==> src/rtl/sys_cmd_pkg.sv <==
// Shared constants for the UART command-frame decoder: frame opcodes,
// FSM state encoding, ALU function codes and a state-class helper.
package sys_cmd_pkg;

  // Frame opcodes (first byte of every frame)
  localparam logic [7:0] CMD_RF_WR   = 8'hAA;
  localparam logic [7:0] CMD_RF_RD   = 8'hBB;
  localparam logic [7:0] CMD_ALU_OP  = 8'hCC;
  localparam logic [7:0] CMD_ALU_NOP = 8'hDD;

  // FSM state encoding
  localparam logic [3:0] ST_IDLE     = 4'd0;
  localparam logic [3:0] ST_WR_ADDR  = 4'd1;
  localparam logic [3:0] ST_WR_DATA  = 4'd2;
  localparam logic [3:0] ST_RD_ADDR  = 4'd3;
  localparam logic [3:0] ST_RD_WAIT  = 4'd4;
  localparam logic [3:0] ST_OP_A     = 4'd5;
  localparam logic [3:0] ST_OP_B     = 4'd6;
  localparam logic [3:0] ST_FUN      = 4'd7;
  localparam logic [3:0] ST_ALU_WAIT = 4'd8;
  localparam logic [3:0] ST_TX_PUSH  = 4'd9;

  // ALU function codes understood by the downstream ALU
  localparam logic [3:0] ALU_ADD  = 4'd0;
  localparam logic [3:0] ALU_SUB  = 4'd1;
  localparam logic [3:0] ALU_MUL  = 4'd2;
  localparam logic [3:0] ALU_DIV  = 4'd3;
  localparam logic [3:0] ALU_AND  = 4'd4;
  localparam logic [3:0] ALU_OR   = 4'd5;
  localparam logic [3:0] ALU_NAND = 4'd6;
  localparam logic [3:0] ALU_NOR  = 4'd7;

  // True for states that are still collecting frame bytes; only these
  // states react to RX errors and the inter-byte timeout.
  function automatic logic is_frame_state(input logic [3:0] st);
    logic r;
    case (st)
      ST_WR_ADDR, ST_WR_DATA, ST_RD_ADDR,
      ST_OP_A, ST_OP_B, ST_FUN: r = 1'b1;
      default:                  r = 1'b0;
    endcase
    return r;
  endfunction

endpackage

==> src/rtl/cmd_frame_timer.sv <==
// Inter-byte timeout counter for the command decoder.
// Compiled only when CMD_TIMEOUT_EN is defined.
`ifdef CMD_TIMEOUT_EN
module cmd_frame_timer #(
  parameter int CYCLES = 4096
) (
  input  logic clk,
  input  logic rst,
  input  logic load,
  input  logic count_en,
  output logic expired
);

  localparam int CW = $clog2(CYCLES + 1);

  logic [CW-1:0] cnt;

  // Restart on every accepted byte, advance while a frame is being collected
  always_ff @(posedge clk or posedge rst) begin
    if (rst) begin
      cnt <= '0;
    end else if (load) begin
      cnt <= '0;
    end else if (count_en) begin
      cnt <= cnt + CW'(1);
    end else begin
      cnt <= cnt;
    end
  end

  // Fires in the last idle cycle of the window; a byte arriving in that
  // same cycle wins over the timeout.
  always_comb begin
    expired = count_en && !load && (cnt == CW'(CYCLES - 1));
  end

endmodule
`endif

==> src/rtl/sys_cmd_decoder.sv <==
// Command-frame decoder: parses AA/BB/CC/DD frames from the UART receiver,
// drives register-file and ALU strobes, and pushes read/ALU results into
// the TX FIFO. Single clock domain (REF clock).
// Optional feature macro: CMD_TIMEOUT_EN (inter-byte frame timeout).
module sys_cmd_decoder
  import sys_cmd_pkg::*;
#(
  parameter int Data_width     = 8,
  parameter int Address_width  = 4,
  parameter int TIMEOUT_CYCLES = 4096
) (
  input  logic                     CLK,
  input  logic                     RST,
  input  logic [Data_width-1:0]    RX_P_DATA,
  input  logic                     RX_D_VLD,
  input  logic                     RX_ERR,
  output logic                     RF_WR_EN,
  output logic                     RF_RD_EN,
  output logic [Address_width-1:0] RF_ADDR,
  output logic [Data_width-1:0]    RF_WR_DATA,
  input  logic [Data_width-1:0]    RF_RD_DATA,
  input  logic                     RF_RD_DATA_VLD,
  output logic                     ALU_EN,
  output logic [3:0]               ALU_FUN,
  output logic                     CLK_GATE_EN,
  input  logic [Data_width-1:0]    ALU_OUT,
  input  logic                     ALU_OUT_VLD,
  output logic [Data_width-1:0]    TX_WR_DATA,
  output logic                     TX_WR_EN,
  input  logic                     TX_FULL,
  output logic                     BUSY
);

  logic [3:0]               state;
  logic [3:0]               state_nxt;
  logic [Address_width-1:0] wr_addr;
  logic                     byte_ok;
  logic                     byte_err;
  logic                     in_frame;
  logic                     timeout;
  logic [7:0]               opcode;

  assign byte_ok  = RX_D_VLD & ~RX_ERR;
  assign byte_err = RX_D_VLD &  RX_ERR;
  assign in_frame = is_frame_state(state);
  assign opcode   = RX_P_DATA[7:0];

`ifdef CMD_TIMEOUT_EN
  cmd_frame_timer #(
    .CYCLES   (TIMEOUT_CYCLES)
  ) u_timer (
    .clk      (CLK),
    .rst      (RST),
    .load     (byte_ok),
    .count_en (in_frame),
    .expired  (timeout)
  );
`else
  // Constant false: frames wait indefinitely for their next byte.
  assign timeout = (TIMEOUT_CYCLES < 0);
`endif

  // Next-state decode; errors and timeouts only abort byte-collecting states
  always_comb begin
    state_nxt = state;
    if (in_frame && (byte_err || timeout)) begin
      state_nxt = ST_IDLE;
    end else begin
      case (state)
        ST_IDLE: begin
          if (byte_ok) begin
            case (opcode)
              CMD_RF_WR:   state_nxt = ST_WR_ADDR;
              CMD_RF_RD:   state_nxt = ST_RD_ADDR;
              CMD_ALU_OP:  state_nxt = ST_OP_A;
              CMD_ALU_NOP: state_nxt = ST_FUN;
              default:     state_nxt = ST_IDLE;
            endcase
          end else begin
            state_nxt = ST_IDLE;
          end
        end
        ST_WR_ADDR:  state_nxt = byte_ok        ? ST_WR_DATA  : state;
        ST_WR_DATA:  state_nxt = byte_ok        ? ST_IDLE     : state;
        ST_RD_ADDR:  state_nxt = byte_ok        ? ST_RD_WAIT  : state;
        ST_RD_WAIT:  state_nxt = RF_RD_DATA_VLD ? ST_TX_PUSH  : state;
        ST_OP_A:     state_nxt = byte_ok        ? ST_OP_B     : state;
        ST_OP_B:     state_nxt = byte_ok        ? ST_FUN      : state;
        ST_FUN:      state_nxt = byte_ok        ? ST_ALU_WAIT : state;
        ST_ALU_WAIT: state_nxt = ALU_OUT_VLD    ? ST_TX_PUSH  : state;
        ST_TX_PUSH:  state_nxt = !TX_FULL       ? ST_IDLE     : state;
        default:     state_nxt = ST_IDLE;
      endcase
    end
  end

  // State and busy flag registers
  always_ff @(posedge CLK or posedge RST) begin
    if (RST) begin
      state <= ST_IDLE;
      BUSY  <= 1'b0;
    end else begin
      state <= state_nxt;
      BUSY  <= (state_nxt != ST_IDLE);
    end
  end

  // Datapath and strobes. byte_ok never coincides with an abort, so keying
  // side effects on byte_ok keeps aborted frames free of RF/ALU activity.
  always_ff @(posedge CLK or posedge RST) begin
    if (RST) begin
      RF_WR_EN    <= 1'b0;
      RF_RD_EN    <= 1'b0;
      RF_ADDR     <= '0;
      RF_WR_DATA  <= '0;
      ALU_EN      <= 1'b0;
      CLK_GATE_EN <= 1'b0;
      ALU_FUN     <= 4'd0;
      TX_WR_DATA  <= '0;
      TX_WR_EN    <= 1'b0;
      wr_addr     <= '0;
    end else begin
      RF_WR_EN <= 1'b0;
      RF_RD_EN <= 1'b0;
      TX_WR_EN <= 1'b0;
      case (state)
        ST_WR_ADDR: begin
          if (byte_ok) wr_addr <= RX_P_DATA[Address_width-1:0];
        end
        ST_WR_DATA: begin
          if (byte_ok) begin
            RF_WR_EN   <= 1'b1;
            RF_ADDR    <= wr_addr;
            RF_WR_DATA <= RX_P_DATA;
          end
        end
        ST_RD_ADDR: begin
          if (byte_ok) begin
            RF_RD_EN <= 1'b1;
            RF_ADDR  <= RX_P_DATA[Address_width-1:0];
          end
        end
        ST_RD_WAIT: begin
          if (RF_RD_DATA_VLD) TX_WR_DATA <= RF_RD_DATA;
        end
        ST_OP_A: begin
          if (byte_ok) begin
            RF_WR_EN   <= 1'b1;
            RF_ADDR    <= Address_width'(0);
            RF_WR_DATA <= RX_P_DATA;
          end
        end
        ST_OP_B: begin
          if (byte_ok) begin
            RF_WR_EN   <= 1'b1;
            RF_ADDR    <= Address_width'(1);
            RF_WR_DATA <= RX_P_DATA;
          end
        end
        ST_FUN: begin
          if (byte_ok) begin
            ALU_FUN     <= RX_P_DATA[3:0];
            ALU_EN      <= 1'b1;
            CLK_GATE_EN <= 1'b1;
          end
        end
        ST_ALU_WAIT: begin
          if (ALU_OUT_VLD) begin
            TX_WR_DATA  <= ALU_OUT;
            ALU_EN      <= 1'b0;
            CLK_GATE_EN <= 1'b0;
          end
        end
        ST_TX_PUSH: begin
          if (!TX_FULL) TX_WR_EN <= 1'b1;
        end
        default: begin
          wr_addr <= wr_addr;
        end
      endcase
    end
  end

endmodule

==> config.mk <==
export PLATFORM = ihp-sg13g2
export DESIGN_NAME = sys_cmd_decoder
export DESIGN_NICKNAME = d
export VERILOG_FILES = /design/src/rtl/sys_cmd_pkg.sv /design/src/rtl/cmd_frame_timer.sv /design/src/rtl/sys_cmd_decoder.sv
export SDC_FILE = /design/constraint.sdc
export NUM_CORES = 1
export LEC_CHECK = 0
export BUFFER_PORTS_ARGS = -buffer_cell sg13g2_buf_4
export CAP_MARGIN = 20
export CORE_MARGIN = 20
export CORE_UTILIZATION = 56
export DETAILED_ROUTE_END_ITERATION = 7
export GPL_TIMING_DRIVEN = 1
export PLACE_DENSITY = 0.95
export SYNTH_ARGS = -nofsm -noshare
export SYNTH_HDL_FRONTEND = slang
export SYNTH_HIERARCHICAL = 1
export SYNTH_SLANG_ARGS = --single-unit
==> constraint.sdc <==
create_clock -name CLK -period 1.95 [get_ports CLK]
set_input_delay 0.2925 -clock CLK [delete_from_list [all_inputs] [get_ports CLK]]
set_output_delay 0.2925 -clock CLK [all_outputs]
set_load 0.005 [all_outputs]
==> results of run 1 <==
## where the power goes
group          switching (mW)  total (mW)  internal (mW)
Combinational           0.251       0.689          0.439
Clock                   0.162       0.335          0.173
Sequential              0.101        1.50           1.40
## logic make-up (layout without fill, tap and decap cells)
group                     count (synthesis)  count (layout)  synth area share
and+or+nand+nor                          54              54             0.148
AOI/OAI and AO/OA                        27              27            0.0752
buffers and inverters                    21              95            0.0695
xor gates and xnor gates                  3               3            0.0125
muxes                                    33              33             0.173
DFF                                      37              37             0.522
## layer usage
metal   wire (um)  share of wire  vias to the layer above
Metal2       3630           0.53                      660
Metal1          -              -                      784
Metal3       3020           0.44                       37
Metal4        148          0.022                        0
Metal5          0              0                        -
## critical path: stages (launching register included)
cell and delay, ns:
dfrbpq_1 0.23, buf_1 0.19, nand2_1 0.13, nor2_1 0.11, o21ai_1 0.12, buf_1 0.19
mux2_1 0.18
## area by class of cell
type	instances	area (sq um)	share of cell area
flip-flops and latches	37	1810	0.412
multi-input cells	117	1420	0.322
repair buffers	74	973	0.221
clock buffers	9	131	0.0297
inverters	9	49.0	0.0111
clock inverters	3	16.3	0.00371
## worst max-delay path by stage
stage,slack (ns),cells after the start,start,end
floorplan,0.81,1,RST,ALU_FUN[0]
global placement,0.67,7,RX_ERR,RF_WR_DATA[5]
detailed placement,0.61,7,RX_ERR,RF_WR_DATA[7]
CTS,0.69,6,state[0],RF_WR_DATA[7]
global route,0.58,6,state[0],RF_WR_DATA[7]
finish,0.69,6,state[0],RF_WR_DATA[7]
## state kept, by name, indices dropped and copies added, names as in the netlist
name / cells
ALU_FUN: 4
BUSY: 1
CLK_GATE_EN: 1
RF_ADDR: 4
RF_RD_EN: 1
RF_WR_DATA: 8
RF_WR_EN: 1
TX_WR_DATA: 8
TX_WR_EN: 1
state: 4
wr_addr: 4
## through the flow
step	power (mW)	area, sq um	hold WS, ns
after global routing	2.64	4400	0.200
after detailed placement	2.21	4250	0.304
after global placement	2.18	4250	0.299
final	2.52	4400	0.223
after CTS	2.55	4400	0.209
after floorplan	1.85	3470	0.289
## cell usage in the layout, fill, tap and decap left out, types with 3 or more instances in the layout
cell type	instances
mux2_1	33
nand3b_1	4
a22oi_1	6
buf_1	14
nor2_1	14
buf_4	69
a21oi_1	9
inv_1	12
nand2b_1	6
nor3_1	4
and2_1	4
nand2_1	3
nor2b_1	6
nand3_1	3
o21ai_1	11
dfrbpq_1	37
==> metrics.md, run 1 <==
| Metric | Value |
|---|---|
| Worst-Skew Late Latency | `0.22 ns` |
| HP Class | `input port to flip-flop` |
| DRC Markers | `0` |
| DRC violation total after the first TritonRoute iteration | `99` |
| Post-Layout Cell Count | `249` |
| CTS tree | `built` |
| Clk pin slew, worst setup/hold paths | `0.04 ns` |
| Setup bufs post-CTS | `0` |
| Synth-to-Final Area Change | `26.7%` |
| Fin. max-slew vios | `0` |
| Layout Utilization | `0.744` |
| Worst EP arrival | `1.36 ns` |
| Final Worst Setup Slack | `0.686 ns` |
| Top post-synthesis cells by count | `dfrbpq_1, mux2_1, nor2_1` |
| Sink of the worst hold path | `TX_WR_EN` |
| Post-layout min period | `1.26 ns` |
| Syn nets | `206` |
| Pins over their fanout limit | `0` |
| H-Tree Depth | `3` |
| Final setup viols | `0` |
| Slew HR | `0.885` |
| Clk root buf | `buf_4` |
| Syn_area_per_cell | `19.8 sq um` |
| Tcrit/Tclk final | `0.648` |
| Top cell type's share of synthesized area | `0.522` |
| Worst setup EP type | `flip-flop` |
| Vias in the first global route | `1579` |
| Worst hold stages | `2` |
| Warnings, synthesis | `3` |
| Worst-Margin Slew | `0.288 ns` |
| Crit start category | `flip-flop` |
| Grt peak-use layer | `Metal2` |
| Final wirelength | `6.80 mm` |
| Mean routed wirelength per cell | `27.3 um` |
| Mapped cell area | `3470 sq um` |
| Clk buf depth | `2` |
| Status | `complete, no violations` |
| Place WS | `0.608 ns` |
| Reg2Reg Setup Slack | `0.69 ns` |
| GP Congestion | `0.535` |
| Fmax achieved | `791 MHz` |
| Final Skew | `0.00265 ns` |
| Distinct cells, synth | `31` |
| Reg-to-reg startpoint | `state[0]` |
| Final hold violation count | `0` |
| Worst vdd ir | `0.00499 V` |
| Grt Metal2 use | `0.179` |
| Post-Syn Instances | `175` |
| Drt first pass iters | `4` |
| Share of layout cells above drive strength 1 | `0.293` |
| Via/cell ratio | `5.95` |
| Worst r2r path cells | `6` |
| Worst Path Required | `2.05 ns` |
| Initial antenna violation count | `0` |
| Largest area contributor in the netlist | `dfrbpq_1` |
| Post-DP HPWL | `5.72 mm` |
| CTS buffer count | `9` |
| Number of diodes | `0` |
| Die Width | `119 um` |
| Synth area leaders | `dfrbpq_1, mux2_1, nor2_1` |
| Crit-path max FO | `8` |
| Vert. Die Dim | `119 um` |
| I/O Buffers | `60` |
| Initial core utilization | `0.587` |
| MaxCap Viol Count | `0` |
| Most frequent cell after synthesis | `dfrbpq_1` |
| Die area | `14100 sq um` |
| Tap cells | `0` |
| Pwr per Cell Area | `574 nW/um^2` |
| Ys flop type | `dfrbpq_1` |
| Yosys reg bits | `37` |
| Post_cts resized | `0` |
| Row cnt | `20` |
| Sink Count | `37` |
| First-pass GRT wire length | `10.6 mm` |
| DRT antenna net count | `0` |
| Setup TNS | `0 ns` |
| Inst Count DP | `237` |
| Post-synthesis sequential area ratio | `0.522` |
| NumNets Final | `279` |
| Largest net degree at the start of global routing | `9` |
| Grt ovf | `0` |
| I/O pin total | `61` |
| RSZ-0062 raised after global routing | `false` |
| Fillers | `237` |
| Vias | `1481` |
| Hold_buf cts | `0` |
| GR Layer Usage Metal3 | `0.109` |
| Worst Path Class, Setup | `flip-flop to flip-flop` |
| GR Layer Usage Metal4 | `0.000341` |
| P_leak | `133 nW` |
| RR Endpoint | `RF_WR_DATA[7]` |
| Core area | `5910 sq um` |
| Hold Crit Start | `TX_FULL` |
| Tot GR Track Use | `0.0699` |
(Power assumes the default switching activity.)
==> run 2: changes to the inputs <==
--- a/config.mk
+++ b/config.mk
@@ -5,13 +5,14 @@
 export SDC_FILE = /design/constraint.sdc
 export NUM_CORES = 1
 export LEC_CHECK = 0
+export ABC_AREA = 1
 export BUFFER_PORTS_ARGS = -buffer_cell sg13g2_buf_4
 export CAP_MARGIN = 20
 export CORE_MARGIN = 20
-export CORE_UTILIZATION = 56
+export CORE_UTILIZATION = 52
 export DETAILED_ROUTE_END_ITERATION = 7
 export GPL_TIMING_DRIVEN = 1
-export PLACE_DENSITY = 0.95
+export PLACE_DENSITY = 0.92
 export SYNTH_ARGS = -nofsm -noshare
 export SYNTH_HDL_FRONTEND = slang
 export SYNTH_HIERARCHICAL = 1
==> constraint.sdc (replaced) <==
create_clock -name CLK -period 1.3 [get_ports CLK]
set_input_delay 0.195 -clock CLK [delete_from_list [all_inputs] [get_ports CLK]]
set_output_delay 0.195 -clock CLK [all_outputs]
set_load 0.005 [all_outputs]
==> run 2 against run 1 <==
Combinational power up 31%. Fmax is 17% higher. Sequential share of layout area grew 0.53 points. Utilization decreased by 2.3 points.
==> metrics.md, run 2 <==
| Metric | Value |
|---|---|
| Status | `complete, no violations (unchanged)` |
| Via/cell ratio | `5.55 (was 5.95)` |
| Logic pwr share | `0.251 (was 0.273)` |
| Post-DP HPWL | `5.55 mm (was 5.72 mm)` |
| Routed wire length on Metal3 | `2.98 mm (was 3.02 mm)` |
| XOR/XNOR share of the synthesized area | `0.00434 (was 0.0125)` |
| Drt first pass iters | `4 (unchanged)` |
| Setup bufs post-CTS | `0 (unchanged)` |
| DRT antenna net count | `0 (unchanged)` |
| Final hold violation count | `0 (unchanged)` |
| Worst-Margin Slew | `0.304 ns (was 0.288 ns)` |
| Clk root buf | `buf_4 (unchanged)` |
| CTS buffer count | `9 (unchanged)` |
| Pwr per Cell Area | `827 nW/um^2 (was 574 nW/um^2)` |
| Mux share of post-synthesis cell area | `0.0217 (was 0.173)` |
| Flip-flop and latch area | `1810 sq um (unchanged)` |
| Fmax achieved | `927 MHz (was 791 MHz)` |
| Pins over their fanout limit | `0 (unchanged)` |
| Worst vdd ir | `0.00734 V (was 0.00499 V)` |
| Metal4 WL | `139 um (was 148 um)` |
| Highest-count cells in the layout ignoring fill and taps | `buf_4, nand2_1, dfrbpq_1 (was buf_4, dfrbpq_1, mux2_1)` |
| Tcrit/Tclk final | `0.830 (was 0.648)` |
| Vias in the first global route | `1642 (was 1579)` |
| Number of diodes | `0 (unchanged)` |
| Top cell type's share of synthesized area | `0.542 (was 0.522)` |
| Die area | `14400 sq um (was 14100 sq um)` |
| Synth-to-Final Area Change | `29.9% (was 26.7%)` |
| Sw power | `0.799 mW (was 0.513 mW)` |
| Vert. Die Dim | `120 um (was 119 um)` |
| Fin. max-slew vios | `0 (unchanged)` |
| Final Worst Setup Slack | `0.221 ns (was 0.686 ns)` |
| Part of the power in registers | `0.608 (was 0.594)` |
| Post-layout min period | `1.08 ns (was 1.26 ns)` |
| Crit-path max FO | `7 (was 8)` |
| Fillers | `280 (was 237)` |
| Int Pwr | `2.79 mW (was 2.01 mW)` |
| Syn nets | `242 (was 206)` |
| RSZ-0062 raised after global routing | `false (unchanged)` |
| Final setup viols | `0 (unchanged)` |
| Place WS | `0.209 ns (was 0.608 ns)` |
| Top post-synthesis cells by count | `nand2_1, dfrbpq_1, o21ai_1 (was dfrbpq_1, mux2_1, nor2_1)` |
| Final wirelength | `6.56 mm (was 6.80 mm)` |
| GP Congestion | `0.543 (was 0.535)` |
| Most frequent cell after synthesis | `nand2_1 (was dfrbpq_1)` |
| Initial core utilization | `0.555 (was 0.587)` |
| Tap cells | `0 (unchanged)` |
| Slew HR | `0.879 (was 0.885)` |
| Hold_buf cts | `0 (unchanged)` |
| Core area | `6020 sq um (was 5910 sq um)` |
| Row cnt | `20 (unchanged)` |
| Crit start category | `flip-flop (unchanged)` |
| Final Skew | `0.00589 ns (was 0.00265 ns)` |
| Worst setup EP type | `flip-flop (unchanged)` |
| Initial antenna violation count | `0 (unchanged)` |
| Largest area contributor in the netlist | `dfrbpq_1 (unchanged)` |
| CTS tree | `built (unchanged)` |
| Syn_area_per_cell | `15.8 sq um (was 19.8 sq um)` |
| H-Tree Depth | `3 (unchanged)` |
| Worst Path Required | `1.38 ns (was 2.05 ns)` |
| Largest net degree at the start of global routing | `9 (unchanged)` |
| Mapped cell area | `3340 sq um (was 3470 sq um)` |
| Mean routed wirelength per cell | `22.8 um (was 27.3 um)` |
| Post_cts resized | `0 (unchanged)` |
| Worst Path Class, Setup | `flip-flop to flip-flop (unchanged)` |
| Tot GR Track Use | `0.0648 (was 0.0699)` |
| Distinct cells, synth | `26 (was 31)` |
| P_leak | `138 nW (was 133 nW)` |
| Clk pin slew, worst setup/hold paths | `0.04 ns (about the same)` |
| Largest family of logic cells by synthesized area | `simple AND/OR/NAND/NOR gates (was multiplexers)` |
| Clock share of power | `0.141 (was 0.133)` |
| Switching part of the total | `0.223 (was 0.203)` |
| First-pass GRT wire length | `10.1 mm (was 10.6 mm)` |
| Clk buf depth | `2 (unchanged)` |
| Layout Utilization | `0.721 (was 0.744)` |
| Area occupied by multi-input gates | `1290 sq um (was 1420 sq um)` |
| Synth area leaders | `dfrbpq_1, nand2_1, o21ai_1 (was dfrbpq_1, mux2_1, nor2_1)` |
| HP Class | `input port to flip-flop (unchanged)` |
| Yosys reg bits | `37 (unchanged)` |
| Compound-gate portion of the synthesized area | `0.106 (was 0.0752)` |
| DRC Markers | `0 (unchanged)` |
| Worst-Skew Late Latency | `0.21 ns (was 0.22 ns)` |
| Commonest non-fill, non-tap cell in the layout | `buf_4 (unchanged)` |
| Ys flop type | `dfrbpq_1 (unchanged)` |
| Post-synthesis sequential area ratio | `0.542 (was 0.522)` |
| Sink Count | `37 (unchanged)` |
| Warnings, synthesis | `3 (unchanged)` |
| WL Metal2 | `3.44 mm (was 3.63 mm)` |
| I/O pin total | `61 (unchanged)` |
| Vias | `1598 (was 1481)` |
| Worst EP arrival | `1.16 ns (was 1.36 ns)` |
| Top flop regs | `RF_WR_DATA x8, TX_WR_DATA x8 (unchanged)` |
| MaxCap Viol Count | `0 (unchanged)` |
| I/O Buffers | `60 (unchanged)` |
| Grt ovf | `0 (unchanged)` |
| Setup TNS | `0 ns (unchanged)` |
| Post-Syn Instances | `211 (was 175)` |
| Die Width | `120 um (was 119 um)` |
| Share of layout cells above drive strength 1 | `0.295 (was 0.293)` |
| Simple-gate area share of the yosys netlist | `0.254 (was 0.148)` |
| NumNets Final | `318 (was 279)` |
| DRC violation total after the first TritonRoute iteration | `74 (was 99)` |
run 2: cell count changes after synthesis, moves of 4 or more:
cell	previous run	this run
o21ai_1	11	28
nand2_1	3	43
nand2_2	0	5
inv_1	9	20
nor2_2	1	6
mux2_1	33	4
nand3_1	3	15
nor2b_1	6	0
nand3b_1	4	0
run 2: cell type report:
class | count | share of cell area
timing repair buffer | 72 | 0.221
clock inverter | 3 | 0.00376
sequential | 37 | 0.417
clock buffer | 9 | 0.0301
inverter | 23 | 0.0309
multi-input combinational | 144 | 0.297
run 2: power by group through the flow:
stage	Sequential, mW	Combinational (mW)	Clock [mW]
floorplan	2.17	0.474	0
global placement	2.20	0.884	0
detailed placement	2.21	0.917	0
CTS	2.19	0.918	0.517
global route	2.21	1.01	0.554
finish	2.18	0.903	0.505
run 2: stage by stage:
stage	power (mW)	cells	cell area, sq um	hold slack (ns)
after floorplan	2.65	211	3340	0.255
after global placement	3.09	276	4190	0.280
after detailed placement	3.12	276	4190	0.285
after CTS	3.62	288	4340	0.109
after global routing	3.78	288	4340	0.102
final	3.59	288	4340	0.114
run 2: metal layers:
layer / GRT usage / share of wire
Metal5: 0 / 0
Metal4: 0 / 0.021
Metal3: 0.101 / 0.45
Metal2: 0.167 / 0.52
run 2: cell families (layout without fill, tap and decap cells):
kind of cell,Yosys count,in the layout
AND/OR/NAND/NOR,101,101
AO/OA/AOI/OAI,38,38
buffers and inverters,30,107
XOR/XNOR,1,1
flip-flops,37,37
multiplexers,4,4
run 2: path summary, 6_finish.rpt:
| kind | cells past startpoint | to | slack [ns] | start |
|---|---|---|---|---|
| setup / recovery | 5 | TX_WR_DATA[3] | 0.22 | state[1] |
| hold / removal | 2 | TX_WR_EN | 0.11 | TX_FULL |
| setup reg to reg | 5 | TX_WR_DATA[3] | 0.22 | state[1] |
| hold reg to reg | 2 | TX_WR_DATA[2] | 0.29 | TX_WR_DATA[2] |
| max in group asynchronous | 3 | BUSY | 0.75 | RST |
| min in group asynchronous | 2 | TX_WR_DATA[5] | 0.27 | RST |
run 2: worst max-delay path: stages (launching register included):
cell	delay, ns
dfrbpq_1	0.23
nor2_2	0.15
nand3_1	0.15
and2_1	0.16
buf_1	0.15
o21ai_1	0.11
==> run 3: changes to the inputs <==
--- a/config.mk
+++ b/config.mk
@@ -5,7 +5,7 @@
 export SDC_FILE = /design/constraint.sdc
 export NUM_CORES = 1
 export LEC_CHECK = 0
-export ABC_AREA = 1
+export ABC_AREA = 0
 export BUFFER_PORTS_ARGS = -buffer_cell sg13g2_buf_4
 export CAP_MARGIN = 20
 export CORE_MARGIN = 20
==> constraint.sdc (replaced) <==
create_clock -name CLK -period 1 [get_ports CLK]
set_input_delay 0.15 -clock CLK [delete_from_list [all_inputs] [get_ports CLK]]
set_output_delay 0.15 -clock CLK [all_outputs]
set_load 0.005 [all_outputs]
==> run 3 against run 2 <==
The flow now finishes with violations (negative setup slack). Sequential power up 34%. Clock power grew 31%. Global-route usage rose by 0.65 points. Worst setup slack worse by 0.23 ns. Critical path depth is 2 higher. Fmax up 6.6%. Sequential cell count unchanged. Via count down 0.69%. Die area rose by 2.6%. Power up 41%. Non-clock buffer count grew 35. Critical path type unchanged. Critical endpoint is now BUSY. Largest cell class unchanged.
==> metrics.md, run 3 (synthesized netlist as in run 1, its figures left out) <==
| Metric | Value |
|---|---|
| Status | `finished, violations left (was complete, no violations)` |
| Failing checks | `negative setup slack` |
| P_leak | `129 nW (was 138 nW)` |
| Synth-to-Final Area Change | `36.1% (was 29.9%)` |
| Fin. max-slew vios | `0 (unchanged)` |
| DRC violation total after the first TritonRoute iteration | `103 (was 74)` |
| Max layer used | `Metal4 (unchanged)` |
| Final hold violation count | `0 (unchanged)` |
| Post-layout min period | `1.01 ns (was 1.08 ns)` |
| Reg-to-reg startpoint | `state[1] (unchanged)` |
| First-pass GRT wire length | `11.1 mm (was 10.1 mm)` |
| Logic pwr share | `0.290 (was 0.251)` |
| Post-Layout Cell Count | `282 (was 288)` |
| Crit start category | `flip-flop (unchanged)` |
| Worst-Margin Slew | `0.186 ns (was 0.304 ns)` |
| Part of the power in registers | `0.580 (was 0.608)` |
| Highest-count cells in the layout ignoring fill and taps | `buf_4, buf_1, dfrbpq_1, mux2_1, nor2_1 (was buf_4, nand2_1, dfrbpq_1)` |
| Clk buf depth | `2 (unchanged)` |
| RSZ-0062 raised after global routing | `true (was false)` |
| H-Tree Depth | `3 (unchanged)` |
| Total power | `5.05 mW (was 3.59 mW)` |
| Vert. Die Dim | `122 um (was 120 um)` |
| Metal4 WL | `138 um (was 139 um)` |
| Die Width | `122 um (was 120 um)` |
| Sw power | `1.04 mW (was 0.799 mW)` |
| I/O Buffers | `60 (unchanged)` |
| HP Class | `input port to flip-flop (unchanged)` |
| Die area | `14800 sq um (was 14400 sq um)` |
| Worst vdd ir | `0.00764 V (was 0.00734 V)` |
| Final Worst Setup Slack | `-0.0120 ns (was 0.221 ns)` |
| WL Metal2 | `3.74 mm (was 3.44 mm)` |
| CTS buffer count | `9 (unchanged)` |
| RR Endpoint | `BUSY (was TX_WR_DATA[3])` |
| Crit-path max FO | `6 (was 7)` |
| Worst EP arrival | `1.12 ns (was 1.16 ns)` |
| Fillers | `249 (was 280)` |
| Row cnt | `20 (unchanged)` |
| Commonest non-fill, non-tap cell in the layout | `buf_4 (unchanged)` |
| Post-DP HPWL | `5.92 mm (was 5.55 mm)` |
| Tap cells | `0 (unchanged)` |
| Final wirelength | `7.12 mm (was 6.56 mm)` |
| Vias in the first global route | `1671 (was 1642)` |
| Initial core utilization | `0.566 (was 0.555)` |
| Worst Path Required | `1.11 ns (was 1.38 ns)` |
| CTS tree | `built (unchanged)` |
| Worst-Skew Late Latency | `0.23 ns (was 0.21 ns)` |
| Initial antenna violation count | `0 (unchanged)` |
| DRT antenna net count | `0 (unchanged)` |
| Hold_buf cts | `0 (unchanged)` |
| Largest net degree at the start of global routing | `9 (unchanged)` |
| Grt ovf | `0 (unchanged)` |
| Sink Count | `37 (unchanged)` |
| Reg2Reg Setup Slack | `-0.01 ns (was 0.22 ns)` |
| Core area | `6130 sq um (was 6020 sq um)` |
| Int Pwr | `4.02 mW (was 2.79 mW)` |
| Worst setup EP type | `flip-flop (unchanged)` |
| DRC Markers | `0 (unchanged)` |
| Clk pin slew, worst setup/hold paths | `0.04 ns (about the same)` |
| Clock share of power | `0.131 (was 0.141)` |
| Inst Count DP | `266 (was 276)` |
| Vias | `1587 (was 1598)` |
| Pins over their fanout limit | `0 (unchanged)` |
| Via/cell ratio | `5.63 (was 5.55)` |
| Share of layout cells above drive strength 1 | `0.340 (was 0.295)` |
| Fmax achieved | `988 MHz (was 927 MHz)` |
| Final setup viols | `11 (was 0)` |
| MaxCap Viol Count | `0 (unchanged)` |
| GP Congestion | `0.521 (was 0.543)` |
| Tcrit/Tclk final | `1.01 (was 0.830)` |
| CP Launch Point | `state[1] (unchanged)` |
| Final Skew | `0.00318 ns (was 0.00589 ns)` |
| Clk root buf | `buf_4 (unchanged)` |
| Tot GR Track Use | `0.0713 (was 0.0648)` |
| Top flop regs | `RF_WR_DATA x8, TX_WR_DATA x8 (unchanged)` |
| Switching part of the total | `0.205 (was 0.223)` |
| Worst setup endpoint | `BUSY (was TX_WR_DATA[3])` |
| NumNets Final | `312 (was 318)` |
| Pwr per Cell Area | `1070 nW/um^2 (was 827 nW/um^2)` |
| I/O pin total | `61 (unchanged)` |
| Number of diodes | `0 (unchanged)` |
| Slew HR | `0.926 (was 0.879)` |
| Mean routed wirelength per cell | `25.3 um (was 22.8 um)` |
| Drt first pass iters | `4 (unchanged)` |
| Routed wire length on Metal3 | `3.25 mm (was 2.98 mm)` |
| Worst Path Class, Setup | `flip-flop to flip-flop (unchanged)` |
| Worst r2r path cells | `7 (was 5)` |
run 3: worst min-delay path by stage:
stage	startpoint	slack, ns	cells after the start	end
finish	TX_FULL	0.06	2	TX_WR_EN
global route	TX_FULL	0.04	2	TX_WR_EN
CTS	TX_FULL	0.06	2	TX_WR_EN
detailed placement	TX_FULL	0.30	2	TX_WR_EN
global placement	TX_FULL	0.29	2	TX_WR_EN
floorplan	TX_FULL	0.21	1	TX_WR_EN
run 3: per-layer routing:
layer | vias to the layer above | track usage
Metal3 | 24 | 0.112
Metal1 | 850 | -
Metal5 | - | 0
Metal2 | 713 | 0.182
Metal4 | 0 | 0
run 3: area by class of cell:
class | count | area [sq um] | share of cell area
Sequential cell | 37 | 1820 | 0.385
Multi-Input combinational cell | 117 | 1450 | 0.306
Timing Repair Buffer | 107 | 1260 | 0.266
Clock buffer | 9 | 131 | 0.0277
Inverter | 9 | 52.6 | 0.0111
Clock inverter | 3 | 16.3 | 0.00346
run 3: what timing repair did:
action                                  4_1_cts  5_1_grt
resized for setup                             7        9
hold endpoints to repair                      0        0
pin swaps                                     7       11
endpoints found under the setup margin       27       26
setup buffers                                 3        2
run 3: through the flow:
step,worst slack [ns],util,TNS [ns],cell area [sq um],hold slack [ns]
floorplan,0.00691,-,0,3470,0.210
global placement,-0.0296,0.733,-0.608,4500,0.292
detailed placement,-0.0619,0.733,-1.22,4500,0.299
CTS,-0.00972,0.763,-0.00972,4680,0.0578
global route,-0.0790,0.770,-0.759,4720,0.0449
finish,-0.0120,0.770,-0.0540,4720,0.0645
run 3: power by group through the flow:
stage	registers [mW]	clock network (mW)	logic, mW
3_3_place_gp	2.93	0	1.40
6_report	2.93	0.660	1.46
3_5_place_dp	2.95	0	1.43
5_1_grt	2.97	0.719	1.59
2_1_floorplan	2.90	0	0.705
4_1_cts	2.94	0.669	1.46
run 3: critical path, stage by stage, from the launching register on:
cell	delay, ns
dfrbpq_2	0.22
or2_1	0.14
buf_2	0.11
a21oi_2	0.04
nor2_2	0.06
nand3_1	0.11
o21ai_1	0.12
nand3b_1	0.09
